==> src/rtl/imem_loader_pkg.sv <==
// Shared types and constants for the boot-time instruction-memory loader.
package imem_loader_pkg;

   localparam int unsigned BYTE_W        = 8;
   localparam int unsigned ADDR_W        = 8;
   localparam int unsigned REM_W         = 9;
   localparam int unsigned WCNT_W        = 7;
   localparam int unsigned MAX_WORDS_DEF = 64;

   typedef enum logic [2:0] {
      IDLE  = 3'd0,
      LEN   = 3'd1,
      DATA  = 3'd2,
      CHECK = 3'd3,
      DONE  = 3'd4,
      ERR   = 3'd5
   } state_t;

   // One beat on the ROM byte write port.
   typedef struct packed {
      logic              we;
      logic [ADDR_W-1:0] addr;
      logic [BYTE_W-1:0] data;
   } mem_wr_t;

   // A length byte is usable when it is non-zero and fits the ROM.
   function automatic logic len_ok(input logic [BYTE_W-1:0] n, input int unsigned max_words);
      return (n != '0) && (32'(n) <= max_words);
   endfunction

endpackage

==> src/rtl/xor_checksum.sv <==
// Running XOR of accepted data bytes, with synchronous clear taking priority over enable.
module xor_checksum
   import imem_loader_pkg::*;
(
   input  logic              Clk,
   input  logic              Clr,
   input  logic              clear,
   input  logic              en,
   input  logic [BYTE_W-1:0] din,
   output logic [BYTE_W-1:0] sum
);

   logic [BYTE_W-1:0] sum_q;
   logic [BYTE_W-1:0] sum_d;

   always_comb begin
      sum_d = sum_q;
      if (clear) begin
         sum_d = '0;
      end else if (en) begin
         sum_d = sum_q ^ din;
      end
   end

   always_ff @(posedge Clk or negedge Clr) begin
      if (!Clr) begin
         sum_q <= '0;
      end else begin
         sum_q <= sum_d;
      end
   end

   assign sum = sum_q;

endmodule

==> src/rtl/imem_loader.sv <==
// Boot-time loader: parses a length-prefixed, XOR-checked byte stream and writes
// it sequentially into the instruction ROM while holding the fetch stage.
module imem_loader
   import imem_loader_pkg::*;
#(
   parameter int unsigned MAX_WORDS = MAX_WORDS_DEF
)(
   input  logic              Clk,
   input  logic              Clr,
   input  logic              Start,
   input  logic [BYTE_W-1:0] In_Data,
   input  logic              In_Valid,
   output logic              In_Ready,
   output logic              Mem_WE,
   output logic [ADDR_W-1:0] Mem_A,
   output logic [BYTE_W-1:0] Mem_D,
   output logic              Hold,
   output logic              Done,
   output logic              Error,
   output logic [WCNT_W-1:0] Words_Loaded
);

   state_t            state_q, state_d;
   logic [ADDR_W-1:0] addr_q, addr_d;
   logic [REM_W-1:0]  rem_q, rem_d;
   logic [WCNT_W-1:0] words_q, words_d;
   mem_wr_t           wr_q, wr_d;
   logic              hold_q, hold_d;
   logic              done_q, done_d;
   logic              error_q, error_d;

   logic              ck_clear;
   logic              ck_en;
   logic [BYTE_W-1:0] ck_sum;
   logic              xfer_c;

   assign In_Ready = (state_q == LEN) || (state_q == DATA) || (state_q == CHECK);
   assign xfer_c   = In_Valid & In_Ready;

   xor_checksum u_xor_checksum (
      .Clk   (Clk),
      .Clr   (Clr),
      .clear (ck_clear),
      .en    (ck_en),
      .din   (In_Data),
      .sum   (ck_sum)
   );

   // Next-state, counters and write-port beat.
   always_comb begin
      state_d  = state_q;
      addr_d   = addr_q;
      rem_d    = rem_q;
      words_d  = words_q;
      wr_d     = wr_q;
      wr_d.we  = 1'b0;
      ck_clear = 1'b0;
      ck_en    = 1'b0;

      case (state_q)
         IDLE, DONE, ERR: begin
            if (Start) begin
               state_d  = LEN;
               addr_d   = '0;
               rem_d    = '0;
               words_d  = '0;
               ck_clear = 1'b1;
            end
         end
         LEN: begin
            if (xfer_c) begin
               if (len_ok(In_Data, MAX_WORDS)) begin
                  rem_d   = REM_W'(In_Data) << 2;
                  state_d = DATA;
               end else begin
                  state_d = ERR;
               end
            end
         end
         DATA: begin
            if (xfer_c) begin
               wr_d.we   = 1'b1;
               wr_d.addr = addr_q;
               wr_d.data = In_Data;
               addr_d    = addr_q + ADDR_W'(1);
               rem_d     = rem_q - REM_W'(1);
               ck_en     = 1'b1;
               if (addr_q[1:0] == 2'b11) begin
                  words_d = words_q + WCNT_W'(1);
               end
               if (rem_q == REM_W'(1)) begin
                  state_d = CHECK;
               end
            end
         end
         CHECK: begin
            if (xfer_c) begin
               state_d = (In_Data == ck_sum) ? DONE : ERR;
            end
         end
         default: begin
            state_d = IDLE;
         end
      endcase

      // Status flags follow the state being entered so they land with it.
      hold_d  = (state_d != DONE);
      done_d  = (state_d == DONE);
      error_d = (state_d == ERR);
   end

   always_ff @(posedge Clk or negedge Clr) begin
      if (!Clr) begin
         state_q <= IDLE;
         addr_q  <= '0;
         rem_q   <= '0;
         words_q <= '0;
         wr_q    <= '0;
         hold_q  <= 1'b1;
         done_q  <= 1'b0;
         error_q <= 1'b0;
      end else begin
         state_q <= state_d;
         addr_q  <= addr_d;
         rem_q   <= rem_d;
         words_q <= words_d;
         wr_q    <= wr_d;
         hold_q  <= hold_d;
         done_q  <= done_d;
         error_q <= error_d;
      end
   end

   assign Mem_WE       = wr_q.we;
   assign Mem_A        = wr_q.addr;
   assign Mem_D        = wr_q.data;
   assign Hold         = hold_q;
   assign Done         = done_q;
   assign Error        = error_q;
   assign Words_Loaded = words_q;

endmodule

==> config.mk <==
export PLATFORM = asap7
export DESIGN_NAME = imem_loader
export DESIGN_NICKNAME = d
export VERILOG_FILES = /design/src/rtl/imem_loader_pkg.sv /design/src/rtl/xor_checksum.sv /design/src/rtl/imem_loader.sv
export SDC_FILE = /design/constraint.sdc
export NUM_CORES = 1
export LEC_CHECK = 0
export BUFFER_PORTS_ARGS = -buffer_cell BUFx2_ASAP7_75t_R
export CORE_MARGIN = 2.5
export CORE_UTILIZATION = 51
export CORNER = BC
export DETAILED_ROUTE_END_ITERATION = 7
export PLACE_DENSITY = 0.73
export REMOVE_ABC_BUFFERS = 1
export SLEW_MARGIN = 20
export SYNTH_ARGS = -nofsm -noshare
export SYNTH_HDL_FRONTEND = slang
export SYNTH_SLANG_ARGS = --single-unit
==> constraint.sdc <==
# times in ps, capacitances in fF
create_clock -name Clk -period 265 [get_ports Clk]
set_input_delay 53 -clock Clk [delete_from_list [all_inputs] [get_ports Clk]]
set_output_delay 53 -clock Clk [all_outputs]
set_load 1 [all_outputs]
==> impl_metrics.env, run 1 <==
export IMPL_cts_made_buffers=5
export IMPL_synth_cell_types=34
export IMPL_cts_setup_buffers=0
export IMPL_end_kind="flip-flop"
export IMPL_wirelength_um=842
export IMPL_num_nets_final=409
export IMPL_drtIter0Drc=112
export IMPL_place_hpwl_um=647
export IMPL_seq_area_frac_synth_pct=47.6
export IMPL_p_leak_nw=24.1
export IMPL_synth_adder_area_share_pct=0
export IMPL_diodes=0
export IMPL_period_minus_slack_ps=235
export IMPL_critPathMaxStageDelay_ps=70
export IMPL_synth_seq_cells=55
export IMPL_coreArea_um2=81.8
export IMPL_dieArea_um2=204
export IMPL_clk_pin_slew_ps=35
export IMPL_gr_total_overflow=0
export IMPL_synthFlopType="DFFASRHQNx1"
export IMPL_power_density_nw_per_um2=22400
export IMPL_hold_path_class="input pin to async pin"
export IMPL_syn_inst=304
export IMPL_maxCapViolations=0
export IMPL_worstPathMaxFanout=9
export IMPL_holdWs_ps=17.7
export IMPL_r2r_slack_ps=30
export IMPL_fp_dieW_um=14.3
export IMPL_p_total_w=0.00114
export IMPL_startpoint="state_q[2]"
export IMPL_synth_comb_area_leader="compound AO/OA/AOI/OAI gates"
export IMPL_reg2reg_depth=6
export IMPL_synth_compound_area_share_pct=22.1
export IMPL_slew_violations=0
export IMPL_timing_rr_end="rem_q[3]"
export IMPL_holdBufCountCts=0
export IMPL_num_rows=33
export IMPL_wire_per_inst_um=1.82
export IMPL_syn_cell_area_um2=43.8
export IMPL_grt_max_degree=29
export IMPL_vias=2986
export IMPL_port_buffers=39
export IMPL_cts_tree="done"
export IMPL_async_flop_share_pct=100
export IMPL_first_pass_iters=3
export IMPL_rsz0062_at_grt="false"
export IMPL_cts_resized=0
export IMPL_finalCritPeriodShare_pct=88.7
export IMPL_ant_nets=0
export IMPL_crit_chain="NAND2x2 -> OR3x2 -> INVx2 -> AOI211x1 -> NOR2x2 -> AO22x1"
export IMPL_root_buffer="BUFx2"
export IMPL_cts_sinks=55
export IMPL_ir_drop_uv=5820
export IMPL_clk_latency_ps=43
export IMPL_htree_levels=2
export IMPL_grt_pass1_wl_um=1380
export IMPL_synth_xor_area_share_pct=4.03
export IMPL_worst_slew_pin_slew_ps=103
export IMPL_yosysWarnings=1
export IMPL_syn_to_final_growth_pct=16.1
export IMPL_track_usage_pct=5.01
export IMPL_status="completed"
export IMPL_maxClockFrequency_mhz=4250
export IMPL_critical_path_arrival_ps=264
export IMPL_drc=0
export IMPL_syn_avg_cell_area_um2=0.144
export IMPL_crit_slowest_cell="DFFASRHQNx1"
export IMPL_clockBufferDepth=2
export IMPL_grt_pass1_vias=2768
export IMPL_hold_viol_final=0
export IMPL_drive_gt1_share_pct=29.0
export IMPL_fin_skew_ps=5.03
export IMPL_crit_required_ps=294
export IMPL_die_y_um=14.3
export IMPL_initial_core_util_pct=53.6
export IMPL_synthSimpleGateAreaFrac_pct=19.2
export IMPL_ios=40
export IMPL_critPathCapture="rem_q[3]"
export IMPL_worstReg2RegStart="state_q[2]"
export IMPL_path_class="flip-flop to flip-flop"
export IMPL_startpoint_type="flip-flop"
export IMPL_slew_headroom_pct=67.7
export IMPL_viasPerCell=6.45
export IMPL_place_congestion=0.531
export IMPL_setup_viol=0
export IMPL_fillers=478
flip-flops by register name (all words and copies together), names as in the netlist:
| signal | count |
|---|---|
| Hold | 1 |
| rem_q | 9 |
| Error | 1 |
| addr_q | 8 |
| Mem_A | 8 |
| state_q | 3 |
| Mem_D | 8 |
| Done | 1 |
| Mem_WE | 1 |
| u_xor_checksum.sum | 8 |
| Words_Loaded | 7 |
where the power goes:
group	switching [W]	internal, W	total [W]	leakage, nW
sequential	0.0000801	0.000380	0.000460	5.92
combinational	0.000282	0.000267	0.000549	17.9
clock	0.0000947	0.0000330	0.000128	0.310
total	0.000457	0.000680	0.00114	24.1
cell families after synthesis:
family / Yosys count
compound gates: 90
simple gates: 89
buf+inv: 58
flops: 55
xor+xnor: 11
other cells: 1
cell usage after synthesis, types with 4 or more instances:
cell / number / area share [%]
OA21x2: 12 / 2.8
NAND2x1: 12 / 2.4
OR3x1: 15 / 3.0
AND2x2: 19 / 3.8
AO32x1: 7 / 1.9
AO22x1: 8 / 2.4
NOR2x1: 6 / 1.2
BUFx2: 6 / 1.0
XNOR2x2: 10 / 3.7
OR2x2: 11 / 2.2
AND4x1: 5 / 1.2
DFFASRHQNx1: 55 / 48
AOI21x1: 21 / 5.6
AND3x1: 5 / 1.0
OR4x1: 8 / 1.9
AO21x1: 29 / 5.8
INVx1: 45 / 4.5
OA211x2: 4 / 1.1
OAI21x1: 6 / 1.6
cell usage in the layout (no fill, tap or decap), types with 2 or more instances in the layout:
master and n:
XNOR2x2 10, TIEHIx1 55, INVx2 2, AOI21x1 21, AND4x1 5, BUFx2 45
NOR2x1 6, OAI21x1 6, AO21x1 29, AO32x1 7, NAND2x2 2, AO22x1 8
AND3x1 5, OR4x1 8, AND2x2 19, INVx1 45, OR2x2 11, OA21x2 12
NAND2x1 12, BUFx3 3, OA211x2 4, DFFASRHQNx1 55, OR3x1 15
layer usage:
layer | wire length (um) | track usage (%) | up-vias
M1 | - | - | 1155
M2 | 316 | 11.1 | 1648
M3 | 410 | 9.82 | 161
M4 | 97 | 2.35 | 22
M5 | 18 | 1.12 | 0
M6 | 0 | 0 | 0
M7 | 0 | 0 | -
critical path: cells and delay by family, from the launching register on:
family          cells  cell delay, ps
simple gates        3              73
buf+inv             1              20
compound gates      2              53
flops               1              70
how the worst min path moves through the flow:
stage / startpoint / end / cells past startpoint
global placement: Mem_D[7] / Mem_D[7] / 1
finish: Clr / Words_Loaded[4] / 1
CTS: Clr / Words_Loaded[4] / 1
detailed placement: Mem_D[7] / Mem_D[7] / 1
global route: Clr / Words_Loaded[4] / 1
floorplan: Clr / Hold / 0
metrics by stage:
step / instance area (um2) / utilization (%) / cells / setup slack, ps / setup TNS (ps)
finish: 50.9 / 62.2 / 463 / 30.0 / 0
global route: 50.9 / 62.2 / 463 / 19.9 / 0
CTS: 50.9 / 62.2 / 463 / 30.5 / 0
floorplan: 45.2 / - / 347 / -14.0 / -107
detailed placement: 50.4 / 61.6 / 456 / 32.5 / 0
global placement: 50.4 / 61.6 / 456 / 36.1 / 0
layout make-up:
type	count	area, um2	share of cell area, %
flip-flops and latches	55	20.8	41.0
multi-input cells	190	19.8	39.0
repair buffers	43	3.25	6.39
tie cells	55	2.41	4.73
inverters	47	2.08	4.10
well taps	66	1.92	3.78
clock buffers	6	0.437	0.860
clock inverters	1	0.0729	0.143
Note: power is estimated with default switching activity, not from simulation.
==> run 2, diff against run 1 <==
Settings changed: ABC_AREA set to 1, PLACE_DENSITY 0.73 to 0.72.
==> run 2 against run 1 <==
Compared with the run above: critical path type unchanged; sequential power down 13%; non-clock buffer count is 5 higher; worst setup slack got worse by 1.3 ps; flip-flop and latch count is the same; core utilization down 0.51 points; worst hold slack got worse by 2.7 ps; synthesized cell count rose by 14%.
==> impl_metrics.env, run 2 <==
export IMPL_cts_tree="done"
export IMPL_place_ws_ps=34.9
export IMPL_placed_cell_area_um2=56.0
export IMPL_coreArea_um2=91.9
export IMPL_hold_path_class="input pin to async pin"
export IMPL_crit_required_ps=298
export IMPL_async_flop_share_pct=100
export IMPL_syn_cell_area_um2=48.9
export IMPL_synthFlopType="DFFASRHQNx1"
export IMPL_gr_total_overflow=0
export IMPL_seq_area_frac_synth_pct=42.7
export IMPL_grt_pass1_vias=2983
export IMPL_fin_skew_ps=5.70
export IMPL_crit_slowest_cell="DFFASRHQNx1"
export IMPL_p_total_w=0.00122
export IMPL_yosysMostFrequentCell="INVx1"
export IMPL_clk_latency_ps=45
export IMPL_clk_pin_slew_ps=40
export IMPL_vias=3210
export IMPL_num_nets_final=457
export IMPL_num_rows=35
export IMPL_maxClockFrequency_mhz=4230
export IMPL_power_density_nw_per_um2=21500
export IMPL_largest_reg_flops=9
export IMPL_path_class="flip-flop to flip-flop"
export IMPL_htree_levels=2
export IMPL_syn_avg_cell_area_um2=0.141
export IMPL_initial_core_util_pct=53.2
export IMPL_wire_per_inst_um=1.80
export IMPL_setup_viol=0
export IMPL_place_congestion=0.588
export IMPL_synth_area_top_cells="DFFASRHQNx1, NOR2x1, OAI21x1"
export IMPL_worstPathMaxFanout=9
export IMPL_syn_inst=347
export IMPL_holdWs_ps=15.1
export IMPL_place_hpwl_um=734
export IMPL_diodes=0
export IMPL_grt_pass1_wl_um=1480
export IMPL_startpoint_type="flip-flop"
export IMPL_crit_chain="NOR2x1 -> NAND2x2 -> NOR2x2 -> NOR2x1 -> AO21x1 -> OA21x2"
export IMPL_cts_setup_buffers=0
export IMPL_viasPerCell=6.22
export IMPL_ant_nets=0
export IMPL_synth_cell_types=29
export IMPL_critPathMaxStageDelay_ps=69
export IMPL_grt_max_degree=29
export IMPL_synth_commonest_cells="INVx1, DFFASRHQNx1, NOR2x1, NAND2x1, OAI21x1"
export IMPL_fp_dieW_um=14.8
export IMPL_top_register="rem_q"
export IMPL_critical_path_arrival_ps=269
export IMPL_maxCapViolations=0
export IMPL_design_area_um2=56.7
export IMPL_slew_headroom_pct=68.5
export IMPL_r2r_slack_ps=29
export IMPL_timing_final_ws_setup_ps=28.7
export IMPL_critical_path_top_delay_family="simple AND/OR/NAND/NOR gates"
export IMPL_hold_viol_final=0
export IMPL_p_leak_nw=26.8
export IMPL_root_buffer="BUFx2"
export IMPL_synth_seq_cells=55
export IMPL_yosysTopAreaCellShare_pct=42.7
export IMPL_wirelength_um=929
export IMPL_ios=40
export IMPL_yosysWarnings=1
export IMPL_drive_gt1_share_pct=21.7
export IMPL_path_buf_inv=0
export IMPL_period_minus_slack_ps=236
export IMPL_port_buffers=39
export IMPL_clockBufferDepth=2
export IMPL_track_usage_pct=5.25
export IMPL_status="completed"
export IMPL_finalCritPeriodShare_pct=89.2
export IMPL_layout_commonest_cell="INVx1"
export IMPL_crit_path_frequent_cell="NOR2x1"
export IMPL_dieArea_um2=219
export IMPL_cts_made_buffers=5
export IMPL_cts_sinks=55
export IMPL_drtIter0Drc=53
export IMPL_first_pass_iters=4
export IMPL_end_kind="flip-flop"
export IMPL_syn_to_final_growth_pct=16.0
export IMPL_holdBufCountCts=0
export IMPL_utilization_pct=61.7
export IMPL_layout_common_cells="INVx1, DFFASRHQNx1, TIEHIx1, NOR2x1, BUFx2"
export IMPL_fillers=524
export IMPL_drc=0
export IMPL_synth_top_area_cell="DFFASRHQNx1"
export IMPL_rsz0062_at_grt="false"
export IMPL_die_y_um=14.8
export IMPL_worst_slew_pin_slew_ps=101
export IMPL_ir_drop_uv=6300
export IMPL_cts_resized=0
export IMPL_slew_violations=0
## run 2: cell types whose count changed after synthesis, moves of 9 or more
cell,delta
OR3x1,-15
NAND3x1,+9
INVx1,+14
NOR2x1,+41
NAND2x1,+18
OAI21x1,+22
AND2x2,-14
OR2x2,-10
XOR2x2,+13
## run 2: report_power, final
| group | switching (W) | internal [W] | total, W |
|---|---|---|---|
| clock | 0.000107 | 0.0000374 | 0.000144 |
| combinational | 0.000408 | 0.000269 | 0.000677 |
| sequential | 0.0000730 | 0.000327 | 0.000400 |
## run 2: kinds of logic (layout without fill, tap and decap cells)
logic type             count (synthesis)  in the layout  synth area share [%]
AO/OA/AOI/OAI                         88             88                  20.3
XOR/XNOR                              21             21                  6.89
buffers and inverters                 73            118                  7.79
flip-flops                            55             55                  42.7
other                                  1             55                0.0895
AND/OR/NAND/NOR                      109            109                  22.3
## run 2: final cells by class
cell class / instances / area [um2] / area share, %
inverters: 62 / 2.83 / 4.99
clock buffers: 6 / 0.437 / 0.772
multi-input cells: 218 / 24.2 / 42.6
repair buffers: 48 / 3.75 / 6.61
tie cells: 55 / 2.41 / 4.25
flip-flops and latches: 55 / 20.8 / 36.8
well taps: 70 / 2.04 / 3.60
clock inverters: 2 / 0.190 / 0.335
## run 2: final timing paths
| kind | start | endpoint | depth (start not counted) |
|---|---|---|---|
| worst max register to register | state_q[1] | Words_Loaded[0] | 6 |
| max in group asynchronous | Clr | u_xor_checksum.sum[7] | 2 |
| worst min-delay path | Clr | Mem_WE | 1 |
| worst min register to register | u_xor_checksum.sum[7] | u_xor_checksum.sum[7] | 1 |
| min in group Clk | In_Data[2] | Mem_D[2] | 2 |
| worst max-delay path | state_q[1] | Words_Loaded[0] | 6 |
## run 2: metal layers
layer  global-route usage, %  vias to the layer above  routed length [um]
M2                      11.2                     1783                 346
M6                         0                        0                   0
M7                         0                        -                   0
M5                      1.40                        0                  32
M1                         -                     1239                   -
M4                      2.10                       25                  96
M3                      10.7                      163                 455
## run 2: per-stage QoR
stage | cells | TNS, ps
floorplan | 390 | -425
global placement | 508 | 0
detailed placement | 508 | 0
CTS | 516 | 0
global route | 516 | 0
finish | 516 | 0
==> run 3, diff against run 2 <==
Settings changed: BUFFER_PORTS_ARGS -buffer_cell BUFx2_ASAP7_75t_R to -buffer_cell BUFx3_ASAP7_75t_R, SLEW_MARGIN 20 to unset.
Clock period 265 ps to 280 ps, I/O delays scaled along.
==> run 3 against run 2 <==
Compared with the run above: highest routed layer unchanged; worst setup slack better by 13 ps; final cell count shrank 0.78%; critical endpoint is now rem_q[5]; sequential share of layout area fell by 0.25 points; register-to-register slack improved by 13 ps; cell area rose by 0.69%; largest power group unchanged; critical path type unchanged; flip-flop and latch count did not move; die area stayed put; sequential power fell by 5.3%; non-clock buffer count down 3.
==> impl_metrics.env, run 3 (synthesis gave the netlist of run 2 again) <==
export IMPL_fp_dieW_um=14.8
export IMPL_combPwrFrac_pct=54.7
export IMPL_power_density_nw_per_um2=20700
export IMPL_ir_drop_uv=7510
export IMPL_p_sw_w=0.000545
export IMPL_dieArea_um2=219
export IMPL_first_pass_iters=3
export IMPL_track_usage_pct=5.20
export IMPL_hold_path_class="input pin to async pin"
export IMPL_route_m3_wl_um=440
export IMPL_coreArea_um2=91.9
export IMPL_cts_made_buffers=5
export IMPL_htree_levels=2
export IMPL_design_area_um2=57.1
export IMPL_place_hpwl_um=721
export IMPL_cts_resized=0
export IMPL_worst_slew_pin_slew_ps=120
export IMPL_critical_path_arrival_ps=268
export IMPL_p_leak_nw=27.8
export IMPL_cts_sinks=55
export IMPL_finalCritPeriodShare_pct=85.2
export IMPL_slew_violations=0
export IMPL_m4_length_um=93
export IMPL_fillers=527
export IMPL_place_ws_ps=48.7
export IMPL_swShare_pct=46.2
export IMPL_vias=3185
export IMPL_top_register="rem_q"
export IMPL_slew_headroom_pct=62.6
export IMPL_status="completed"
export IMPL_syn_to_final_growth_pct=16.8
export IMPL_port_buffers=39
export IMPL_clk_latency_ps=44
export IMPL_setup_viol=0
export IMPL_maxClockFrequency_mhz=4190
export IMPL_wire_per_inst_um=1.78
export IMPL_place_congestion=0.613
export IMPL_crit_required_ps=310
export IMPL_rsz0062_at_grt="false"
export IMPL_grt_pass1_wl_um=1470
export IMPL_cts_setup_buffers=0
export IMPL_gr_total_overflow=0
export IMPL_wirelength_um=910
export IMPL_clk_pin_slew_ps=35
export IMPL_startpoint_type="flip-flop"
export IMPL_timing_final_ws_setup_ps=41.5
export IMPL_viasPerCell=6.22
export IMPL_initial_core_util_pct=53.2
export IMPL_path_class="flip-flop to flip-flop"
export IMPL_ant_nets=0
export IMPL_drc=0
export IMPL_clockBufferDepth=2
export IMPL_critical_path_top_delay_family="simple AND/OR/NAND/NOR gates"
export IMPL_p_seq_share_pct=32.1
export IMPL_ios=40
export IMPL_layout_commonest_cell="INVx1"
export IMPL_root_buffer="BUFx2"
export IMPL_holdBufCountCts=0
export IMPL_pwr_share_clk_pct=13.1
export IMPL_holdWs_ps=13.5
export IMPL_wl_m2_um=344
export IMPL_layout_common_cells="INVx1, DFFASRHQNx1, TIEHIx1, NOR2x1, BUFx3"
export IMPL_worstPathMaxFanout=8
export IMPL_die_y_um=14.8
export IMPL_diodes=0
export IMPL_drtIter0Drc=76
export IMPL_largest_reg_flops=9
export IMPL_drive_gt1_share_pct=21.0
export IMPL_path_buf_inv=1
export IMPL_crit_chain="NOR2x2 -> NAND2x2 -> NAND2x2 -> NAND2x1 -> OAI21x1 -> NOR2x2 -> INVx5 -> OAI21x1"
export IMPL_critPathMaxStageDelay_ps=74
export IMPL_fin_skew_ps=4.40
export IMPL_grt_max_degree=44
export IMPL_placed_cell_area_um2=56.3
export IMPL_end_kind="flip-flop"
export IMPL_p_total_w=0.00118
export IMPL_period_minus_slack_ps=239
export IMPL_hold_viol_final=0
export IMPL_internal_power_w=0.000634
export IMPL_crit_slowest_cell="DFFASRHQNx1"
export IMPL_grt_pass1_vias=2955
export IMPL_cts_tree="done"
export IMPL_maxCapViolations=0
export IMPL_num_rows=35
export IMPL_num_nets_final=454
==> run 3: final cells by class <==
cell class | instances | area, um2 | share of cell area, %
well taps | 70 | 2.04 | 3.58
tie cells | 55 | 2.41 | 4.22
clock buffers | 7 | 0.773 | 1.35
flip-flops and latches | 55 | 20.8 | 36.5
multi-input cells | 218 | 24.2 | 42.3
inverters | 62 | 2.83 | 4.96
repair buffers | 45 | 3.99 | 7.00
==> run 3: per-layer routing <==
| metal | track usage, % | vias to the layer above | part of all wire (%) |
|---|---|---|---|
| M2 | 11.5 | 1779 | 38 |
| M1 | - | 1232 | - |
| M5 | 1.27 | 0 | 3.4 |
| M3 | 10.4 | 148 | 48 |
| M7 | 0 | - | 0 |
| M6 | 0 | 0 | 0 |
| M4 | 2.09 | 26 | 10 |
==> run 3: power groups by stage <==
stage          Sequential (W)  Combinational, W  Clock (W)
2_1_floorplan        0.000379          0.000525          0
3_3_place_gp         0.000385          0.000643          0
3_5_place_dp         0.000387          0.000647          0
4_1_cts              0.000379          0.000649   0.000156
5_1_grt              0.000384          0.000677   0.000164
6_report             0.000379          0.000646   0.000155
==> run 3: path summary, 6_finish.rpt <==
kind,start,cells after the start,to,slack (ps)
hold / removal,Clr,1,Mem_A[3],13
max in group asynchronous,Clr,2,rem_q[1],190
setup / recovery,state_q[0],8,rem_q[5],41
hold reg to reg,u_xor_checksum.sum[7],1,u_xor_checksum.sum[7],40
min in group Clk,In_Data[2],2,Mem_D[2],26
setup reg to reg,state_q[0],8,rem_q[5],41
==> run 3: stage by stage <==
stage	utilization (%)	std cells	TNS, ps
finish	62.1	512	0
floorplan	-	390	-228
global placement	61.3	505	0
detailed placement	61.3	505	0
CTS	62.1	512	0
global route	62.1	512	0
